**src/rtl/glitch_pkg.sv**
```systemverilog
// glitch_pkg
// Shared definitions for the glitch pulse generator and the UART command
// handler that programs it: configuration field widths, the generator
// state encoding and a small helper for loading down-counters.
package glitch_pkg;

  localparam int DELAY_W      = 16;
  localparam int WIDTH_W      = 8;
  localparam int NUM_PULSES_W = 8;
  localparam int SPACING_W    = 16;
  localparam int PHASE_W      = 16;

  typedef enum logic [2:0] {
    ST_IDLE,
    ST_ARMED,
    ST_DELAY,
    ST_PULSE,
    ST_SPACE,
    ST_DONE
  } state_t;

  // A phase that lasts n cycles counts n-1 down to 0. Saturates so a zero
  // request can never wrap the counter.
  function automatic logic [PHASE_W-1:0] cycles_to_phase(input logic [PHASE_W-1:0] n);
    return (n == '0) ? '0 : n - 1'b1;
  endfunction

endpackage

```
**src/rtl/sync_edge_detect.sv**
```systemverilog
// sync_edge_detect
// Brings an asynchronous level into the clk domain through a flop chain and
// emits a registered one-cycle strobe on its rising edge.
// Ports:
//   clk      system clock
//   rst      asynchronous active-high reset
//   i_async  asynchronous input level
//   o_rise   one-cycle strobe, high the cycle after a synchronized 0->1
module sync_edge_detect #(
  parameter int SYNC_STAGES = 2
) (
  input  logic clk,
  input  logic rst,
  input  logic i_async,
  output logic o_rise
);

  logic [SYNC_STAGES-1:0] r_sync;
  logic                   r_prev;
  logic                   r_rise;

  // Synchronizer chain, previous-value flop and registered edge strobe.
  always_ff @(posedge clk or posedge rst) begin
    if (rst) begin
      r_sync <= '0;
      r_prev <= 1'b0;
      r_rise <= 1'b0;
    end else begin
      r_sync <= {r_sync[SYNC_STAGES-2:0], i_async};
      r_prev <= r_sync[SYNC_STAGES-1];
      r_rise <= r_sync[SYNC_STAGES-1] & ~r_prev;
    end
  end

  assign o_rise = r_rise;

endmodule

```
**src/rtl/glitch_pulse_gen.sv**
```systemverilog
// glitch_pulse_gen
// Arms on a level enable, waits for a rising edge on the external target
// trigger, counts out a programmed delay and then drives a train of glitch
// pulses. The glitch output comes straight from a flop so the downstream
// crowbar/clock-glitch driver never sees combinational hazards.
// Ports:
//   clk              system clock
//   rst              asynchronous active-high reset
//   trigger_i        target trigger, asynchronous to clk
//   arm_i            level enable; dropping it aborts a running train
//   delay_i          cycles from trigger detection to first pulse
//   width_i          high cycles per pulse
//   num_pulses_i     pulses per trigger
//   pulse_spacing_i  low cycles between pulses
//   glitch_o         registered glitch output
//   busy_o           high while delaying or emitting the train
//   done_o           one-cycle strobe after a completed train
module glitch_pulse_gen
  import glitch_pkg::*;
#(
  parameter int SYNC_STAGES = 2
) (
  input  logic                    clk,
  input  logic                    rst,
  input  logic                    trigger_i,
  input  logic                    arm_i,
  input  logic [DELAY_W-1:0]      delay_i,
  input  logic [WIDTH_W-1:0]      width_i,
  input  logic [NUM_PULSES_W-1:0] num_pulses_i,
  input  logic [SPACING_W-1:0]    pulse_spacing_i,
  output logic                    glitch_o,
  output logic                    busy_o,
  output logic                    done_o
);

  state_t                  r_state;
  logic [PHASE_W-1:0]      r_phase;
  logic [NUM_PULSES_W-1:0] r_pulses;
  logic [DELAY_W-1:0]      r_delay;
  logic [WIDTH_W-1:0]      r_width;
  logic [NUM_PULSES_W-1:0] r_num;
  logic [SPACING_W-1:0]    r_spacing;
  logic                    r_glitch;
  logic                    r_busy;
  logic                    r_done;

  state_t                  w_next_state;
  logic [PHASE_W-1:0]      w_next_phase;
  logic [NUM_PULSES_W-1:0] w_next_pulses;
  logic                    w_latch;
  logic                    w_rise;
  logic [DELAY_W-1:0]      w_delay;
  logic [WIDTH_W-1:0]      w_width;
  logic [NUM_PULSES_W-1:0] w_num;
  logic [SPACING_W-1:0]    w_spacing;
  logic                    w_no_train;
  logic [PHASE_W-1:0]      w_width_load;
  logic [PHASE_W-1:0]      w_spacing_load;

  sync_edge_detect #(
    .SYNC_STAGES(SYNC_STAGES)
  ) u_trig (
    .clk     (clk),
    .rst     (rst),
    .i_async (trigger_i),
    .o_rise  (w_rise)
  );

  // Effective configuration: live inputs while waiting for the trigger (they
  // are being captured on that very edge), the shadow copy once running.
  always_comb begin
    if (r_state == ST_ARMED) begin
      w_delay   = delay_i;
      w_width   = width_i;
      w_num     = num_pulses_i;
      w_spacing = pulse_spacing_i;
    end else begin
      w_delay   = r_delay;
      w_width   = r_width;
      w_num     = r_num;
      w_spacing = r_spacing;
    end
  end

  assign w_no_train     = (w_num == '0) || (w_width == '0);
  assign w_width_load   = cycles_to_phase(PHASE_W'(w_width));
  assign w_spacing_load = cycles_to_phase(PHASE_W'(w_spacing));

  // Next-state and counter logic. The phase counter times every DELAY, PULSE
  // and SPACE interval by counting down to zero; the pulse counter holds the
  // number of pulses still to be started or finished.
  always_comb begin
    w_next_state  = r_state;
    w_next_phase  = (r_phase != '0) ? r_phase - 1'b1 : '0;
    w_next_pulses = r_pulses;
    w_latch       = 1'b0;

    unique case (r_state)
      ST_IDLE: begin
        w_next_phase  = '0;
        w_next_pulses = '0;
        if (arm_i) begin
          w_next_state = ST_ARMED;
        end
      end

      ST_ARMED: begin
        w_next_phase  = '0;
        w_next_pulses = '0;
        if (!arm_i) begin
          w_next_state = ST_IDLE;
        end else if (w_rise) begin
          w_latch       = 1'b1;
          w_next_pulses = w_num;
          // A zero delay goes straight to the train so the first pulse
          // starts on the very next edge.
          if (w_delay != '0) begin
            w_next_state = ST_DELAY;
            w_next_phase = cycles_to_phase(w_delay);
          end else if (w_no_train) begin
            w_next_state = ST_DONE;
          end else begin
            w_next_state = ST_PULSE;
            w_next_phase = w_width_load;
          end
        end
      end

      ST_DELAY: begin
        if (!arm_i) begin
          w_next_state  = ST_IDLE;
          w_next_phase  = '0;
          w_next_pulses = '0;
        end else if (r_phase == '0) begin
          if (w_no_train) begin
            w_next_state = ST_DONE;
          end else begin
            w_next_state = ST_PULSE;
            w_next_phase = w_width_load;
          end
        end
      end

      ST_PULSE: begin
        if (!arm_i) begin
          w_next_state  = ST_IDLE;
          w_next_phase  = '0;
          w_next_pulses = '0;
        end else if (r_phase == '0) begin
          if (r_pulses <= 1) begin
            w_next_state  = ST_DONE;
            w_next_pulses = '0;
          end else begin
            w_next_pulses = r_pulses - 1'b1;
            // Zero spacing chains pulses back to back into one high run.
            if (w_spacing == '0) begin
              w_next_state = ST_PULSE;
              w_next_phase = w_width_load;
            end else begin
              w_next_state = ST_SPACE;
              w_next_phase = w_spacing_load;
            end
          end
        end
      end

      ST_SPACE: begin
        if (!arm_i) begin
          w_next_state  = ST_IDLE;
          w_next_phase  = '0;
          w_next_pulses = '0;
        end else if (r_phase == '0) begin
          w_next_state = ST_PULSE;
          w_next_phase = w_width_load;
        end
      end

      ST_DONE: begin
        w_next_phase  = '0;
        w_next_pulses = '0;
        w_next_state  = arm_i ? ST_ARMED : ST_IDLE;
      end

      default: begin
        w_next_state  = ST_IDLE;
        w_next_phase  = '0;
        w_next_pulses = '0;
      end
    endcase
  end

  // State, counters and outputs. Outputs are decoded from the next state so
  // they are registered yet line up with the state they describe.
  always_ff @(posedge clk or posedge rst) begin
    if (rst) begin
      r_state  <= ST_IDLE;
      r_phase  <= '0;
      r_pulses <= '0;
      r_glitch <= 1'b0;
      r_busy   <= 1'b0;
      r_done   <= 1'b0;
    end else begin
      r_state  <= w_next_state;
      r_phase  <= w_next_phase;
      r_pulses <= w_next_pulses;
      r_glitch <= (w_next_state == ST_PULSE);
      r_busy   <= (w_next_state == ST_DELAY) || (w_next_state == ST_PULSE) ||
                  (w_next_state == ST_SPACE);
      r_done   <= (w_next_state == ST_DONE);
    end
  end

  // Shadow configuration captured on the accepted trigger edge.
  always_ff @(posedge clk or posedge rst) begin
    if (rst) begin
      r_delay   <= '0;
      r_width   <= '0;
      r_num     <= '0;
      r_spacing <= '0;
    end else if (w_latch) begin
      r_delay   <= delay_i;
      r_width   <= width_i;
      r_num     <= num_pulses_i;
      r_spacing <= pulse_spacing_i;
    end
  end

  assign glitch_o = r_glitch;
  assign busy_o   = r_busy;
  assign done_o   = r_done;

endmodule

```
**config.mk**
```make
export PLATFORM = ihp-sg13g2
export DESIGN_NAME = glitch_pulse_gen
export DESIGN_NICKNAME = d
export VERILOG_FILES = /design/src/rtl/glitch_pkg.sv /design/src/rtl/sync_edge_detect.sv /design/src/rtl/glitch_pulse_gen.sv
export SDC_FILE = /design/constraint.sdc
export NUM_CORES = 1
export LEC_CHECK = 0
export ABC_AREA = 1
export BUFFER_PORTS_ARGS = -buffer_cell sg13g2_buf_2
export CAP_MARGIN = 20
export CORE_MARGIN = 18
export CORE_UTILIZATION = 60
export CTS_CLUSTER_DIAMETER = 200
export CTS_CLUSTER_SIZE = 4
export DETAILED_ROUTE_END_ITERATION = 7
export PLACE_DENSITY = 0.86
export SYNTH_ARGS = -nofsm -noshare
export SYNTH_HDL_FRONTEND = slang
export SYNTH_HIERARCHICAL = 1
export SYNTH_SLANG_ARGS = --single-unit
```
**constraint.sdc**
```tcl
create_clock -name clk -period 3.2 [get_ports clk]
set_input_delay 0.16 -clock clk [delete_from_list [all_inputs] [get_ports clk]]
set_output_delay 0.16 -clock clk [all_outputs]
set_load 0.02 [all_outputs]
```
**ihp-sg13g2_excerpts/config.mk**
```make
# Excerpt of ihp-sg13g2/config.mk
# The design's config.mk overrides what is set with ?=.
export DONT_USE_CELLS += \
sg13g2_lgcp_1 \
sg13g2_sighold \
sg13g2_slgcp_1 \
sg13g2_dfrbp_2
export IO_PLACER_V ?= Metal2
export IO_PLACER_H ?= Metal3
export CORE_MARGIN ?= 17.5
export PLACE_DENSITY ?= 0.65
export MIN_ROUTING_LAYER    ?= Metal2
export MAX_ROUTING_LAYER    ?= Metal5
```
**ihp-sg13g2_excerpts/tech.lef**
```lef
# Excerpt of ihp-sg13g2/lef/sg13g2_tech.lef
LAYER Metal1
  TYPE ROUTING ;
  DIRECTION HORIZONTAL ;
  PITCH 0.42 ;
  WIDTH 0.16 ;
END Metal1
LAYER Metal2
  TYPE ROUTING ;
  DIRECTION VERTICAL ;
  PITCH 0.48 ;
  WIDTH 0.20 ;
END Metal2
LAYER Metal3
  TYPE ROUTING ;
  DIRECTION HORIZONTAL ;
  PITCH 0.42 ;
  WIDTH 0.20 ;
END Metal3
LAYER Metal4
  TYPE ROUTING ;
  DIRECTION VERTICAL ;
  PITCH 0.48 ;
  WIDTH 0.20 ;
END Metal4
LAYER Metal5
  TYPE ROUTING ;
  DIRECTION HORIZONTAL ;
  PITCH 0.42 ;
  WIDTH 0.20 ;
END Metal5
# Excerpt of ihp-sg13g2/lef/sg13g2_stdcell.lef
SITE CoreSite
  CLASS CORE ;
  SIZE 0.48 BY 3.78 ;
END CoreSite
```
**ihp-sg13g2_excerpts/setRC.tcl**
```tcl
# Excerpt of ihp-sg13g2/setRC.tcl
# Resistance in kohm and capacitance in pF, per um of wire. Final timing uses extracted values instead.
set_layer_rc -layer Metal2 -resistance 2.53519E-03 -capacitance 1.69121E-04
set_layer_rc -layer Metal3 -resistance 1.54329E-03 -capacitance 1.82832E-04
set_layer_rc -layer Metal4 -resistance 6.31424E-04 -capacitance 1.66454E-04
set_layer_rc -layer Metal5 -resistance 6.84051E-04 -capacitance 8.57431E-05
set_wire_rc -signal -resistance 2.07259E-03 -capacitance 1.73072E-04
set_wire_rc -clock -resistance 2.48603E-03 -capacitance 1.44812E-04
```
**ihp-sg13g2_excerpts/cells.lib**
```liberty
/* Excerpt of the cell library that the flow read, with its values unchanged. Cells: for some kinds
   of gate, the type with the most instances after synthesis (run 1). It also covers part of the
   worst setup path after synthesis (run 1). Delay tables are given for some arcs of that path, cut
   to the rows and columns near its slews and loads. Everything else is left out. */
/* ihp-sg13g2/lib/sg13g2_stdcell_typ_1p20V_25C.lib */
library (sg13g2_stdcell_typ_1p20V_25C) {
  delay_model : table_lookup;
  capacitive_load_unit (1,pf);
  leakage_power_unit : "1pW";
  time_unit : "1ns";
  voltage_unit : "1V";
  nom_temperature : 25;
  nom_voltage : 1.2;
  operating_conditions (sg13g2_stdcell_typ_1p20V_25C) {
    process : 1;
    temperature : 25;
    voltage : 1.2;
  }
  lu_table_template (TIMING_DELAY_7x7ds1) {
    variable_1 : input_net_transition;
    variable_2 : total_output_net_capacitance;
  }
  cell (sg13g2_buf_2) {
    area : 9.072;
    pin (X) {
      direction : "output";
      function : "A";
      timing () {
        related_pin : "A";
        timing_sense : positive_unate;
        timing_type : combinational;
        cell_fall (TIMING_DELAY_7x7ds1) {
          index_1 ("0.0186, 0.0966, 0.174");
          index_2 ("0.001, 0.0468");
          values ( \
            "0.0610477, 0.122568", \
            "0.0973287, 0.160149", \
            "0.121182, 0.185907" \
          );
        }
      }
    }
    pin (A) {
      direction : "input";
      capacitance : 0.00261926;
      rise_capacitance : 0.002663;
      fall_capacitance : 0.00257552;
    }
  }
  cell (sg13g2_dfrbpq_1) {
    area : 48.9888;
    cell_leakage_power : 510.516;
    pin (Q) {
      direction : "output";
      function : "IQ";
      timing () {
        related_pin : "CLK";
        timing_sense : non_unate;
        timing_type : rising_edge;
        cell_fall (TIMING_DELAY_7x7ds1) {
          index_1 ("0.0186, 0.0966");
          index_2 ("0.001, 0.0234");
          values ( \
            "0.154285, 0.209118", \
            "0.191894, 0.246853" \
          );
        }
      }
    }
    pin (CLK) {
      direction : "input";
      capacitance : 0.00276968;
      rise_capacitance : 0.00296935;
      fall_capacitance : 0.00253673;
    }
    pin (D) {
      direction : "input";
      capacitance : 0.00141962;
      rise_capacitance : 0.00140953;
      fall_capacitance : 0.00142972;
    }
    pin (RESET_B) {
      direction : "input";
      capacitance : 0.00508666;
      rise_capacitance : 0.00509659;
      fall_capacitance : 0.00507838;
    }
    ff (IQ,IQN) {
      clear : "RESET_B'";
      clocked_on : "CLK";
      next_state : "D";
    }
  }
  cell (sg13g2_inv_1) {
    area : 5.4432;
    cell_leakage_power : 63.0032;
    pin (Y) {
      direction : "output";
      function : "!(A)";
      timing () {
        related_pin : "A";
        timing_sense : negative_unate;
        timing_type : combinational;
        cell_rise (TIMING_DELAY_7x7ds1) {
          index_1 ("0.0186, 0.0966");
          index_2 ("0.001, 0.0234");
          values ( \
            "0.0205647, 0.0848969", \
            "0.0398334, 0.127379" \
          );
        }
      }
    }
    pin (A) {
      direction : "input";
      capacitance : 0.00286745;
      rise_capacitance : 0.0029192;
      fall_capacitance : 0.00281571;
    }
  }
  cell (sg13g2_nand2_1) {
    area : 7.2576;
    cell_leakage_power : 81.2456;
    pin (Y) {
      direction : "output";
      function : "!(A*B)";
    }
    pin (A) {
      direction : "input";
      capacitance : 0.00288593;
      rise_capacitance : 0.00292764;
      fall_capacitance : 0.00284422;
    }
    pin (B) {
      direction : "input";
      capacitance : 0.00297812;
      rise_capacitance : 0.00309603;
      fall_capacitance : 0.0028602;
    }
  }
  cell (sg13g2_nand4_1) {
    area : 10.8864;
    pin (Y) {
      direction : "output";
      function : "!(A*B*C*D)";
      timing () {
        related_pin : "A";
        timing_sense : negative_unate;
        timing_type : combinational;
        cell_fall (TIMING_DELAY_7x7ds1) {
          index_1 ("0.0966, 0.174");
          index_2 ("0.001, 0.0234");
          values ( \
            "0.0832838, 0.269501", \
            "0.101703, 0.302745" \
          );
        }
      }
    }
    pin (A) {
      direction : "input";
      capacitance : 0.00287103;
      rise_capacitance : 0.00290247;
      fall_capacitance : 0.00283958;
    }
    pin (B) {
      direction : "input";
      capacitance : 0.00301034;
      rise_capacitance : 0.00310698;
      fall_capacitance : 0.00291369;
    }
    pin (C) {
      direction : "input";
      capacitance : 0.00302907;
      rise_capacitance : 0.00313842;
      fall_capacitance : 0.00291972;
    }
    pin (D) {
      direction : "input";
      capacitance : 0.00299934;
      rise_capacitance : 0.00312127;
      fall_capacitance : 0.00287742;
    }
  }
  cell (sg13g2_nor2_1) {
    area : 7.2576;
    cell_leakage_power : 82.9235;
    pin (Y) {
      direction : "output";
      function : "!(A+B)";
    }
    pin (A) {
      direction : "input";
      capacitance : 0.00304068;
      rise_capacitance : 0.00301218;
      fall_capacitance : 0.00306918;
    }
    pin (B) {
      direction : "input";
      capacitance : 0.00291906;
      rise_capacitance : 0.00299277;
      fall_capacitance : 0.00284534;
    }
  }
  cell (sg13g2_nor3_2) {
    area : 16.3296;
    pin (Y) {
      direction : "output";
      function : "!(A+B+C)";
      timing () {
        related_pin : "B";
        timing_sense : negative_unate;
        timing_type : combinational;
        cell_rise (TIMING_DELAY_7x7ds1) {
          index_1 ("0.0186, 0.0966, 0.174");
          index_2 ("0.001, 0.0468, 0.078");
          values ( \
            "0.0646975, 0.269395, 0.406645", \
            "0.0892436, 0.298488, 0.43628", \
            "0.103805, 0.324675, 0.46273" \
          );
        }
      }
    }
    pin (A) {
      direction : "input";
      capacitance : 0.00575969;
      rise_capacitance : 0.00569391;
      fall_capacitance : 0.00582547;
    }
    pin (B) {
      direction : "input";
      capacitance : 0.0057518;
      rise_capacitance : 0.00575015;
      fall_capacitance : 0.00575344;
    }
    pin (C) {
      direction : "input";
      capacitance : 0.00557185;
      rise_capacitance : 0.00574315;
      fall_capacitance : 0.00540054;
    }
  }
  cell (sg13g2_o21ai_1) {
    area : 9.072;
    cell_leakage_power : 126.64;
    pin (Y) {
      direction : "output";
      function : "!((A1+A2)*B1)";
      timing () {
        related_pin : "A2";
        timing_sense : negative_unate;
        timing_type : combinational;
        cell_fall (TIMING_DELAY_7x7ds1) {
          index_1 ("0.0186, 0.0966");
          index_2 ("0.001, 0.0234");
          values ( \
            "0.0393224, 0.133673", \
            "0.0625656, 0.168741" \
          );
        }
      }
    }
    pin (A1) {
      direction : "input";
      capacitance : 0.00337155;
      rise_capacitance : 0.00346418;
      fall_capacitance : 0.00327892;
    }
    pin (A2) {
      direction : "input";
      capacitance : 0.0033406;
      rise_capacitance : 0.00352754;
      fall_capacitance : 0.00315366;
    }
    pin (B1) {
      direction : "input";
      capacitance : 0.00320963;
      rise_capacitance : 0.00329962;
      fall_capacitance : 0.00311964;
    }
  }
}
```
* Cells and area after synthesis (run 1), for the excerpt's cell types *
cells by type
  library cell      number  area (µm²)
  nand2_1           160     1161.2
  o21ai_1           116     1052.4
  inv_1             95      517.1
  dfrbpq_1          82      4017.1
  nor2_1            45      326.6
  nor3_2            9       147.0
  nand4_1           9       98.0
  buf_2             4       36.3
  other types (25)  197     2030.0
  total             717     9385.6

* Worst setup path after synthesis (run 1), arc by arc *
No wires, ideal clock.

launch
  path type = reg2reg
  clock arrival at the launching flip-flop = 0.0000 ns

arc by arc
  library cell  pins      edge in and out  input transition (ns)  load capacitance (pF)  cell delay (ns)
  dfrbpq_1      CLK to Q  rise to fall     0.0000                 0.0172                 0.1849
  inv_1         A to Y    fall to rise     0.0609                 0.0123                 0.0699
  nand3_1       B to Y    rise to fall     0.0643                 0.0084                 0.1148
  buf_2         A to X    fall to fall     0.0968                 0.0289                 0.1357
  buf_2         A to X    fall to fall     0.0576                 0.0294                 0.1177
  nand2_1       A to Y    fall to rise     0.0575                 0.0033                 0.0409
  o21ai_1       B1 to Y   rise to fall     0.0317                 0.0089                 0.0685
  nor3_2        B to Y    fall to rise     0.0719                 0.0164                 0.1516
  nand4_1       A to Y    rise to fall     0.1535                 0.0163                 0.2317
  nor3_2        C to Y    fall to rise     0.2218                 0.0145                 0.1612
  nand4_1       A to Y    rise to fall     0.1518                 0.0137                 0.2078
  nor2_2        B to Y    fall to rise     0.1957                 0.0121                 0.1157
  nand2_2       A to Y    rise to fall     0.0967                 0.0084                 0.0682
  nor2b_2       A to Y    fall to rise     0.0525                 0.0204                 0.1000
  nand2_2       A to Y    rise to fall     0.1048                 0.0148                 0.0874
  nor2b_1       A to Y    fall to rise     0.0691                 0.0035                 0.0660
  o21ai_1       A2 to Y   rise to fall     0.0576                 0.0028                 0.0592
  nand2_1       A to Y    fall to rise     0.0528                 0.0030                 0.0385
  nor2_1        B to Y    rise to fall     0.0297                 0.0055                 0.0360
  nor2_2        B to Y    fall to rise     0.0352                 0.0014                 0.0367

end of the path
  arrival = 2.0921 ns
  data required time = 3.0801 ns
  path slack = 0.9880 ns

==> impl_metrics.json, run 1 <==
{
  "status": "finished with violations",
  "violations": "fanout limit",
  "cts-buffers-inserted": 17,
  "wirelength_mm": 19.7,
  "power_density_nw_per_um2": 429,
  "hold_violations": 0,
  "power_mw": 4.63,
  "min_path_type": "input pin to register",
  "finalSetupTns_ns": 0,
  "crit_top_cell": "nand2_1",
  "drv_fanout": 1,
  "cp_cell_sequence": "inv_1, nand3_1, buf_1, buf_1, nand2b_1, nand2_1, nand3_1, nor3_2, nand4_1, buf_2, nor3_2, nand4_1, nor2_2, nand2_1, nor2_2, a21oi_1, o21ai_1, nand2_1, nand2_1, nand3_1",
  "cts_buffer_depth": 2,
  "critical_path_depth": 20,
  "crit_required_ns": 3.41,
  "crit_fanout": 8,
  "diodes": 0,
  "metal2_length_mm": 9.72,
  "syn_avg_cell_area_um2": 13.1,
  "path_buf_inv": 4,
  "globalplace.congestion": 0.517,
  "fmaxAchievable_mhz": 348,
  "ys_seq_area_frac": 0.428,
  "die_h_um": 161,
  "cts_sinks": 82,
  "metal3_wirelength_mm": 8.55,
  "synthFlopType": "dfrbpq_1",
  "grt_pass1_vias": 5089,
  "yosysMostFrequentCell": "nand2_1",
  "tightest_slew_ns": 0.407,
  "slew_headroom": 0.838,
  "ys_ff_latch": 82,
  "synth_top_area_frac": 0.428,
  "syn2layout_area_growth_pct": 15.2,
  "rsz0062_at_grt": "no",
  "synth_warnings": 4,
  "antenna_found_initial": 0,
  "critPathLaunchType": "register",
  "initialDrtViolationCount": 357,
  "synth_cells": 717,
  "drtAntennaViolNets": 0,
  "insertion_delay_ns": 0.34,
  "dr_wl_metal4_mm": 1.38,
  "cts_tree": "done",
  "slew_violations": 0,
  "rows": 32,
  "skew_ns": 0.00994,
  "slowest_stage": "nand4_1",
  "core_um2": 15100,
  "num-nets-final": 884,
  "slowest_delay_ns": 0.25,
  "wl_per_cell_um": 23.3,
  "n_tap_cell": 0,
  "grt_max_degree": 17,
  "synth_cell_type_count": 33,
  "drc": 0,
  "die_w_um": 161,
  "portBuffers": 54,
  "hold_ws_ns": 0.0207,
  "r2r-start": "r_state[2]",
  "path_clk_slew_ns": 0.04,
  "vias": 5306,
  "worstPathArrival_ns": 3.08,
  "rrSetupSlack_ns": 0.33,
  "critPathCaptureType": "register",
  "start_util": 0.622,
  "yosys-top-cells-area": "dfrbpq_1 43%, nand2_1 12%, o21ai_1 11%, inv_1 5.5%, a21oi_1 3.7%",
  "syn_area_um2": 9390,
  "die_area_um2": 25900,
  "cts.repair.resized": 0,
  "io_pins": 55,
  "grt-ovfl-total": 0,
  "grt_usage": 0.102,
  "maxCapViolations": 0,
  "reg2reg_to": "r_phase[5]",
  "final.period_utilization": 0.897,
  "hold_end": "r_width[7]",
  "synth_top_cell_by_area": "dfrbpq_1",
  "vias_per_cell": 6.29,
  "holdCritStartpoint": "width_i[7]",
  "fin_crit_ns": 2.87,
  "irDropWorstVdd_uv": 13900,
  "cp_top_family": "simple AND/OR/NAND/NOR gates",
  "reg2regPathDepth": 20,
  "h-tree-depth": 4,
  "drive_above_1_share": 0.123,
  "synth_nets": 769,
  "worstHoldPathCells": 3,
  "path_class": "register to register",
  "synth_common_cells": "160 x nand2_1, 116 x o21ai_1, 95 x inv_1, 82 x dfrbpq_1, 45 x nor2_1",
  "place_hpwl_mm": 15.2,
  "leakage_nw": 336,
  "drt_pass1_iterations": 5,
  "grt_pass1_wl_mm": 30.8,
  "finalSetupViolations": 0,
  "root_buffer": "buf_4"
}
-- worst min-delay path, delay by kind of cell --
kind | cells | cell delay, ns
AOI/OAI and AO/OA | 1 | 0.07
buffers and inverters | 2 | 0.10
-- power by group --
part | internal, mW | switching, mW
sequential | 1.87 | 0.134
clock | 0.390 | 0.291
combinational | 0.677 | 1.28
total | 2.93 | 1.70
-- cells by family (layout without fill, tap and decap cells) --
logic type	count (synthesis)	after routing	synth area share
multiplexers	2	2	0.00387
XOR/XNOR	19	19	0.0294
AO/OA/AOI/OAI	177	177	0.179
buffers and inverters	123	250	0.0808
AND/OR/NAND/NOR	314	314	0.279
flip-flops	82	82	0.428
-- stage by stage --
step / utilization / setup slack (ns) / cells / cell area, um2
finish: 0.716 / 0.330 / 844 / 10800
global placement: 0.662 / 0.543 / 791 / 10000
CTS: 0.697 / 0.332 / 825 / 10500
detailed placement: 0.662 / 0.361 / 791 / 10000
global route: 0.716 / 0.00207 / 844 / 10800
floorplan: - / 0.988 / 717 / 9390
-- cell type report --
cell class                 count  area, um2
multi-input combinational    512       4610
inverter                     100        568
clock inverter                14       76.2
sequential                    82       4020
fill                         701       4290
timing repair buffer         119       1140
clock buffer                  17        392
-- how the worst max path moves through the flow --
| stage | start | end | slack [ns] |
|---|---|---|---|
| 5_1_grt | r_state[1] | r_phase[3] | 0.002 |
| 4_1_cts | r_state[2] | r_phase[4] | 0.33 |
| 6_report | r_state[2] | r_phase[5] | 0.33 |
| 3_5_place_dp | r_state[2] | r_phase[5] | 0.36 |
| 2_1_floorplan | r_state[2] | r_phase[3] | 0.99 |
| 3_3_place_gp | r_state[0] | r_phase[4] | 0.54 |
-- sequential cells by signal (all words and copies together) (netlist names), 2 cells and up --
name           count
r_delay           16
r_state            3
r_phase           16
u_trig/r_sync      2
r_width            8
r_spacing         16
r_num              8
r_pulses           8
-- metal layers --
metal	track usage	up-vias	part of all wire
Metal4	0.00491	2	0.070
Metal1	-	2630	-
Metal5	0	-	0.0013
Metal3	0.160	238	0.43
Metal2	0.255	2436	0.49
-- cells in the final DEF (no fill, tap or decap), types with 14 or more instances in the layout --
cell type / n
inv_1: 109
a21oi_1: 38
buf_8: 16
nor2_1: 45
nand2_1: 160
dlygate4sd3_1: 20
buf_1: 44
dfrbpq_1: 82
xnor2_1: 14
nand3_1: 25
buf_2: 55
nand2b_1: 20
o21ai_1: 116
-- timing repair --
| action | 4_1_cts | 5_1_grt |
|---|---|---|
| setup buffers | 0 | 2 |
| hold endpoints to repair | 3 | 17 |
| hold buffers | 3 | 17 |
| setup endpoints to repair | 0 | 6 |
No activity file was read; power rests on OpenSTA's default activity.
==> run 2, diff against run 1 <==
--- a/config.mk
+++ b/config.mk
@@ -6,8 +6,8 @@
 export NUM_CORES = 1
 export LEC_CHECK = 0
 export ABC_AREA = 1
-export BUFFER_PORTS_ARGS = -buffer_cell sg13g2_buf_2
-export CAP_MARGIN = 20
+export BUFFER_PORTS_ARGS = -buffer_cell sg13g2_buf_4
+export CORE_ASPECT_RATIO = 2
 export CORE_MARGIN = 18
 export CORE_UTILIZATION = 60
 export CTS_CLUSTER_DIAMETER = 200
==> run 2 against run 1 <==
Compared with the run above: the run still ends with fanout limit unresolved; register-to-register slack barely moved; setup slack barely moved; total power rose by 8.6%; clock-buffer cell count did not move; worst hold slack improved by 0.026 ns; via count fell by 0.55%; first-iteration DRC count rose by 52%; sequential share of layout area fell by 1.3 points; largest cell class unchanged.
==> impl_metrics.json, run 2 (synthesis gave the netlist of run 1 again) <==
{
  "core_um2": 15300,
  "metal3_wirelength_mm": 6.67,
  "die_h_um": 213,
  "irDropWorstVdd_uv": 7530,
  "cts_buffer_depth": 2,
  "start_util": 0.615,
  "grt_pass1_wl_mm": 30.9,
  "num-nets-final": 870,
  "finalSetupViolations": 0,
  "diodes": 0,
  "io_pins": 55,
  "n_tap_cell": 0,
  "antenna_found_initial": 0,
  "vias": 5277,
  "tightest_slew_ns": 0.408,
  "rows": 46,
  "fin_area_um2": 11200,
  "violations": "fanout limit",
  "fin_crit_ns": 2.87,
  "final.period_utilization": 0.897,
  "wirelength_mm": 18.9,
  "path_class": "register to register",
  "crit_required_ns": 3.37,
  "grt-ovfl-total": 0,
  "critPathCaptureType": "register",
  "wl_per_cell_um": 22.7,
  "portBuffers": 54,
  "drtAntennaViolNets": 0,
  "fmaxAchievable_mhz": 348,
  "rsz0062_at_grt": "no",
  "drc": 0,
  "power_density_nw_per_um2": 450,
  "grt_pass1_vias": 4913,
  "metal2_length_mm": 10.1,
  "slew_headroom": 0.837,
  "cts-buffers-inserted": 17,
  "vias_per_cell": 6.36,
  "status": "finished with violations",
  "die_w_um": 124,
  "final_common_cell": "nand2_1",
  "cts_tree": "done",
  "reg.largest.list": "r_delay (16), r_phase (16), r_spacing (16)",
  "drv_fanout": 1,
  "min_path_type": "input pin to register",
  "cts_sinks": 82,
  "place_hpwl_mm": 15.5,
  "root_buffer": "buf_8",
  "dr_wl_metal4_mm": 2.08,
  "placed_area_um2": 10300,
  "grt_max_degree": 17,
  "worstPathArrival_ns": 3.04,
  "h-tree-depth": 4,
  "skew_ns": 0.0134,
  "final_cell_mix": "160 x nand2_1, 116 x o21ai_1, 109 x inv_1",
  "drt_pass1_iterations": 5,
  "finalSetupTns_ns": 0,
  "drive_above_1_share": 0.128,
  "syn2layout_area_growth_pct": 19.2,
  "die_area_um2": 26500,
  "path_clk_slew_ns": 0.03,
  "crit_fanout": 8,
  "hold_violations": 0,
  "initialDrtViolationCount": 542,
  "grt_usage": 0.103,
  "maxCapViolations": 0,
  "slew_violations": 0,
  "insertion_delay_ns": 0.30,
  "critPathLaunchType": "register",
  "leakage_nw": 331,
  "globalplace.congestion": 0.567
}
-- run 2: changes by cell type in the layout (fill, tap and decap cells not counted) --
| cell | before | now |
|---|---|---|
| buf_1 | 44 | 47 |
| buf_16 | 0 | 16 |
| buf_2 | 55 | 3 |
| buf_4 | 1 | 54 |
| buf_8 | 16 | 1 |
| dlygate4sd3_1 | 20 | 1 |
-- run 2: critical path: stages, from the launching register on --
cell,delay [ns]
dfrbpq_1,0.27
inv_8,0.05
nor3_2,0.21
buf_1,0.21
buf_1,0.17
buf_1,0.18
buf_1,0.17
buf_1,0.13
buf_1,0.17
nand2_1,0.08
o21ai_1,0.10
nand4_1,0.26
nor2_2,0.12
nand2_1,0.10
nor2_2,0.17
a21oi_1,0.10
o21ai_1,0.07
nand2_1,0.08
nand2_1,0.04
nand3_1,0.07
-- run 2: worst paths after layout --
check,slack [ns],cells after the start,to,startpoint
setup / recovery,0.33,19,r_phase[5],r_state[0]
max in group asynchronous,2.16,6,r_delay[13],rst
hold reg to reg,0.21,0,u_trig/r_sync[1],u_trig/r_sync[0]
min in group asynchronous,0.15,2,u_trig/r_sync[0],rst
setup reg to reg,0.33,19,r_phase[5],r_state[0]
hold / removal,0.05,3,r_width[2],width_i[2]
-- run 2: cell type report --
class	count	area (um2)
Clock buffer	17	749
Clock inverter	14	76.2
Fill cell	725	4080
Inverter	100	568
Multi-Input combinational cell	512	4610
Sequential cell	82	4020
Timing Repair Buffer	105	1170
-- run 2: repair_timing --
| item | in CTS | in global routing |
|---|---|---|
| endpoints found under the hold margin | 1 | 0 |
| gates resized for setup | 0 | 0 |
| setup endpoints to repair | 0 | 1 |
| setup buffers | 0 | 2 |
| hold buffers | 1 | 0 |
-- run 2: per-stage QoR --
stage               hold WS, ns   util  setup WS, ns  instances  power [mW]
floorplan                 0.184      -         0.988        717        3.42
global placement          0.188  0.676         0.417        796        3.81
detailed placement        0.205  0.676         0.355        796        3.90
CTS                      0.0243  0.732         0.308        828        5.02
global route             0.0156  0.733        0.0210        830        5.34
finish                   0.0465  0.733         0.329        830        5.03
-- run 2: layer usage --
layer   GRT usage  vias up  part of all wire
Metal1          -     2608                 -
Metal2      0.307     2369              0.54
Metal3      0.122      300              0.35
Metal4    0.00889        0              0.11
Metal5          0        -                 0
-- run 2: power breakdown --
part / internal (mW) / total (mW) / switching (mW)
Sequential: 1.87 / 2.00 / 0.127
Combinational: 0.691 / 1.93 / 1.24
Clock: 0.761 / 1.10 / 0.343
==> run 3, diff against run 2 <==
--- a/config.mk
+++ b/config.mk
@@ -14,6 +14,7 @@
 export CTS_CLUSTER_SIZE = 4
 export DETAILED_ROUTE_END_ITERATION = 7
 export PLACE_DENSITY = 0.86
+export SETUP_SLACK_MARGIN = 0.4
 export SYNTH_ARGS = -nofsm -noshare
 export SYNTH_HDL_FRONTEND = slang
 export SYNTH_HIERARCHICAL = 1
==> run 3 against run 2 <==
Compared with the run above: the flow still finishes with violations (fanout limit); clock power barely moved; critical path depth rose by 1; total power is 1.4% higher; wire length rose by 1.9%; final cell count is 1.9% higher; maximum frequency up 11%; flip-flop and latch count unchanged; sequential power is essentially flat; via count grew 1.1%; combinational power increased by 4%; first-iteration DRC count is 5.5% higher; setup slack better by 0.29 ns; critical path type unchanged; highest routed layer is now Metal5.
==> impl_metrics.json, run 3 (synthesis gave the netlist of run 1 again) <==
{
  "crit_required_ns": 3.38,
  "cts-buffers-inserted": 17,
  "drtAntennaViolNets": 0,
  "initialDrtViolationCount": 572,
  "portBuffers": 54,
  "cts_sinks": 82,
  "start_util": 0.615,
  "setup_ws_ns": 0.624,
  "die_h_um": 213,
  "dr_wl_metal4_mm": 2.00,
  "num-nets-final": 886,
  "grt_max_degree": 17,
  "syn2layout_area_growth_pct": 21.1,
  "n_tap_cell": 0,
  "violations": "fanout limit",
  "core_um2": 15300,
  "final.period_utilization": 0.805,
  "crit_start": "r_state[0]",
  "wirelength_mm": 19.2,
  "r2r-start": "r_state[0]",
  "maxCapViolations": 0,
  "dpl_worst_slack_ns": 0.355,
  "globalplace.congestion": 0.567,
  "reg.largest.list": "r_delay (16), r_phase (16), r_spacing (16)",
  "slew_violations": 0,
  "root_buffer": "buf_8",
  "dr.max_layer_used": "Metal5",
  "final_cell_count_no_fill": 846,
  "antenna_found_initial": 0,
  "vias_per_cell": 6.31,
  "cts_buffer_depth": 2,
  "fmaxAchievable_mhz": 388,
  "wl_per_cell_um": 22.7,
  "critPathLaunchType": "register",
  "path_clk_slew_ns": 0.03,
  "skew_ns": 0.0148,
  "rrSetupSlack_ns": 0.62,
  "rsz0062_at_grt": "no",
  "hold_ws_ns": 0.0462,
  "status": "finished with violations",
  "place_hpwl_mm": 15.5,
  "finalSetupTns_ns": 0,
  "tightest_slew_ns": 0.423,
  "vias": 5337,
  "finalSetupViolations": 0,
  "drive_above_1_share": 0.148,
  "grt_pass1_wl_mm": 31.0,
  "grt_pass1_vias": 4928,
  "rows": 46,
  "hold_violations": 0,
  "die_w_um": 124,
  "die_area_um2": 26500,
  "power_density_nw_per_um2": 449,
  "diodes": 0,
  "metal3_wirelength_mm": 6.67,
  "fin_crit_ns": 2.58,
  "grt_usage": 0.103,
  "min_path_type": "input pin to register",
  "io_pins": 55,
  "final_util": 0.744,
  "reg2regPathDepth": 20,
  "leakage_nw": 324,
  "irDropWorstVdd_uv": 7530,
  "drc": 0,
  "metal2_length_mm": 10.5,
  "final_cell_mix": "159 x nand2_1, 116 x o21ai_1, 109 x inv_1",
  "path_class": "register to register",
  "drt_pass1_iterations": 5,
  "final_common_cell": "nand2_1",
  "crit_end": "r_phase[4]",
  "drv_fanout": 1,
  "place.detailed.instances": 796,
  "grt-ovfl-total": 0,
  "critPathCaptureType": "register",
  "cts_tree": "done",
  "reg2reg_to": "r_phase[4]",
  "worstPathArrival_ns": 2.75,
  "slew_headroom": 0.831,
  "insertion_delay_ns": 0.30,
  "crit_fanout": 7,
  "h-tree-depth": 4
}
## run 3: how the worst min path moves through the flow
stage	startpoint	to	slack [ns]	cells past startpoint
after global routing	num_pulses_i[4]	r_num[4]	0.02	3
after detailed placement	u_trig/r_sync[0]	u_trig/r_sync[1]	0.21	0
after global placement	u_trig/r_sync[0]	u_trig/r_sync[1]	0.19	0
after CTS	num_pulses_i[4]	r_num[4]	0.02	3
final	width_i[2]	r_width[2]	0.05	3
after floorplan	u_trig/r_sync[0]	u_trig/r_sync[1]	0.18	0
## run 3: power breakdown
| group | switching (mW) | internal (mW) | total [mW] |
|---|---|---|---|
| Sequential | 0.129 | 1.87 | 2.00 |
| Combinational | 1.26 | 0.739 | 2.00 |
| Clock | 0.342 | 0.761 | 1.10 |
## run 3: repair_timing
action | 4_1_cts | 5_1_grt
pin swaps | 3 | 9
hold buffers | 1 | 0
hold endpoints to repair | 1 | 0
gates resized for setup | 0 | 13
setup buffers | 4 | 14
setup endpoints to repair | 15 | 26
## run 3: routing by layer
metal   track usage  up-vias
Metal2        0.308     2393
Metal4      0.00889        8
Metal5            0        -
Metal3        0.123      297
Metal1            -     2639
## run 3: per-stage QoR
step                power, mW  area, um2
floorplan                3.42       9390
global placement         3.81      10300
detailed placement       3.90      10300
CTS                      5.03      11200
global route             5.41      11400
finish                   5.11      11400
## run 3: layout make-up
| class | instances | area [um2] |
|---|---|---|
| Clock inverter | 14 | 76.2 |
| Fill cell | 705 | 3900 |
| Multi-Input combinational cell | 512 | 4630 |
| Clock buffer | 17 | 749 |
| Inverter | 100 | 568 |
| Sequential cell | 82 | 4020 |
| Timing Repair Buffer | 121 | 1330 |
## run 3: worst max-delay path: stages, from the launching register on
cell and delay, ns:
dfrbpq_2 0.23, inv_8 0.04, nor3_2 0.13, buf_2 0.14, nand2_1 0.06, nand2_1 0.09, nand3_1 0.17, nor3_2 0.17
nand4_1 0.15, buf_2 0.12, nor3_2 0.14, nand4_1 0.15, buf_2 0.12, nor2_2 0.08, nand2_2 0.07, nor2b_2 0.14
nor2_2 0.13, inv_2 0.07, a21oi_1 0.05, a221oi_1 0.11, nand2b_1 0.07
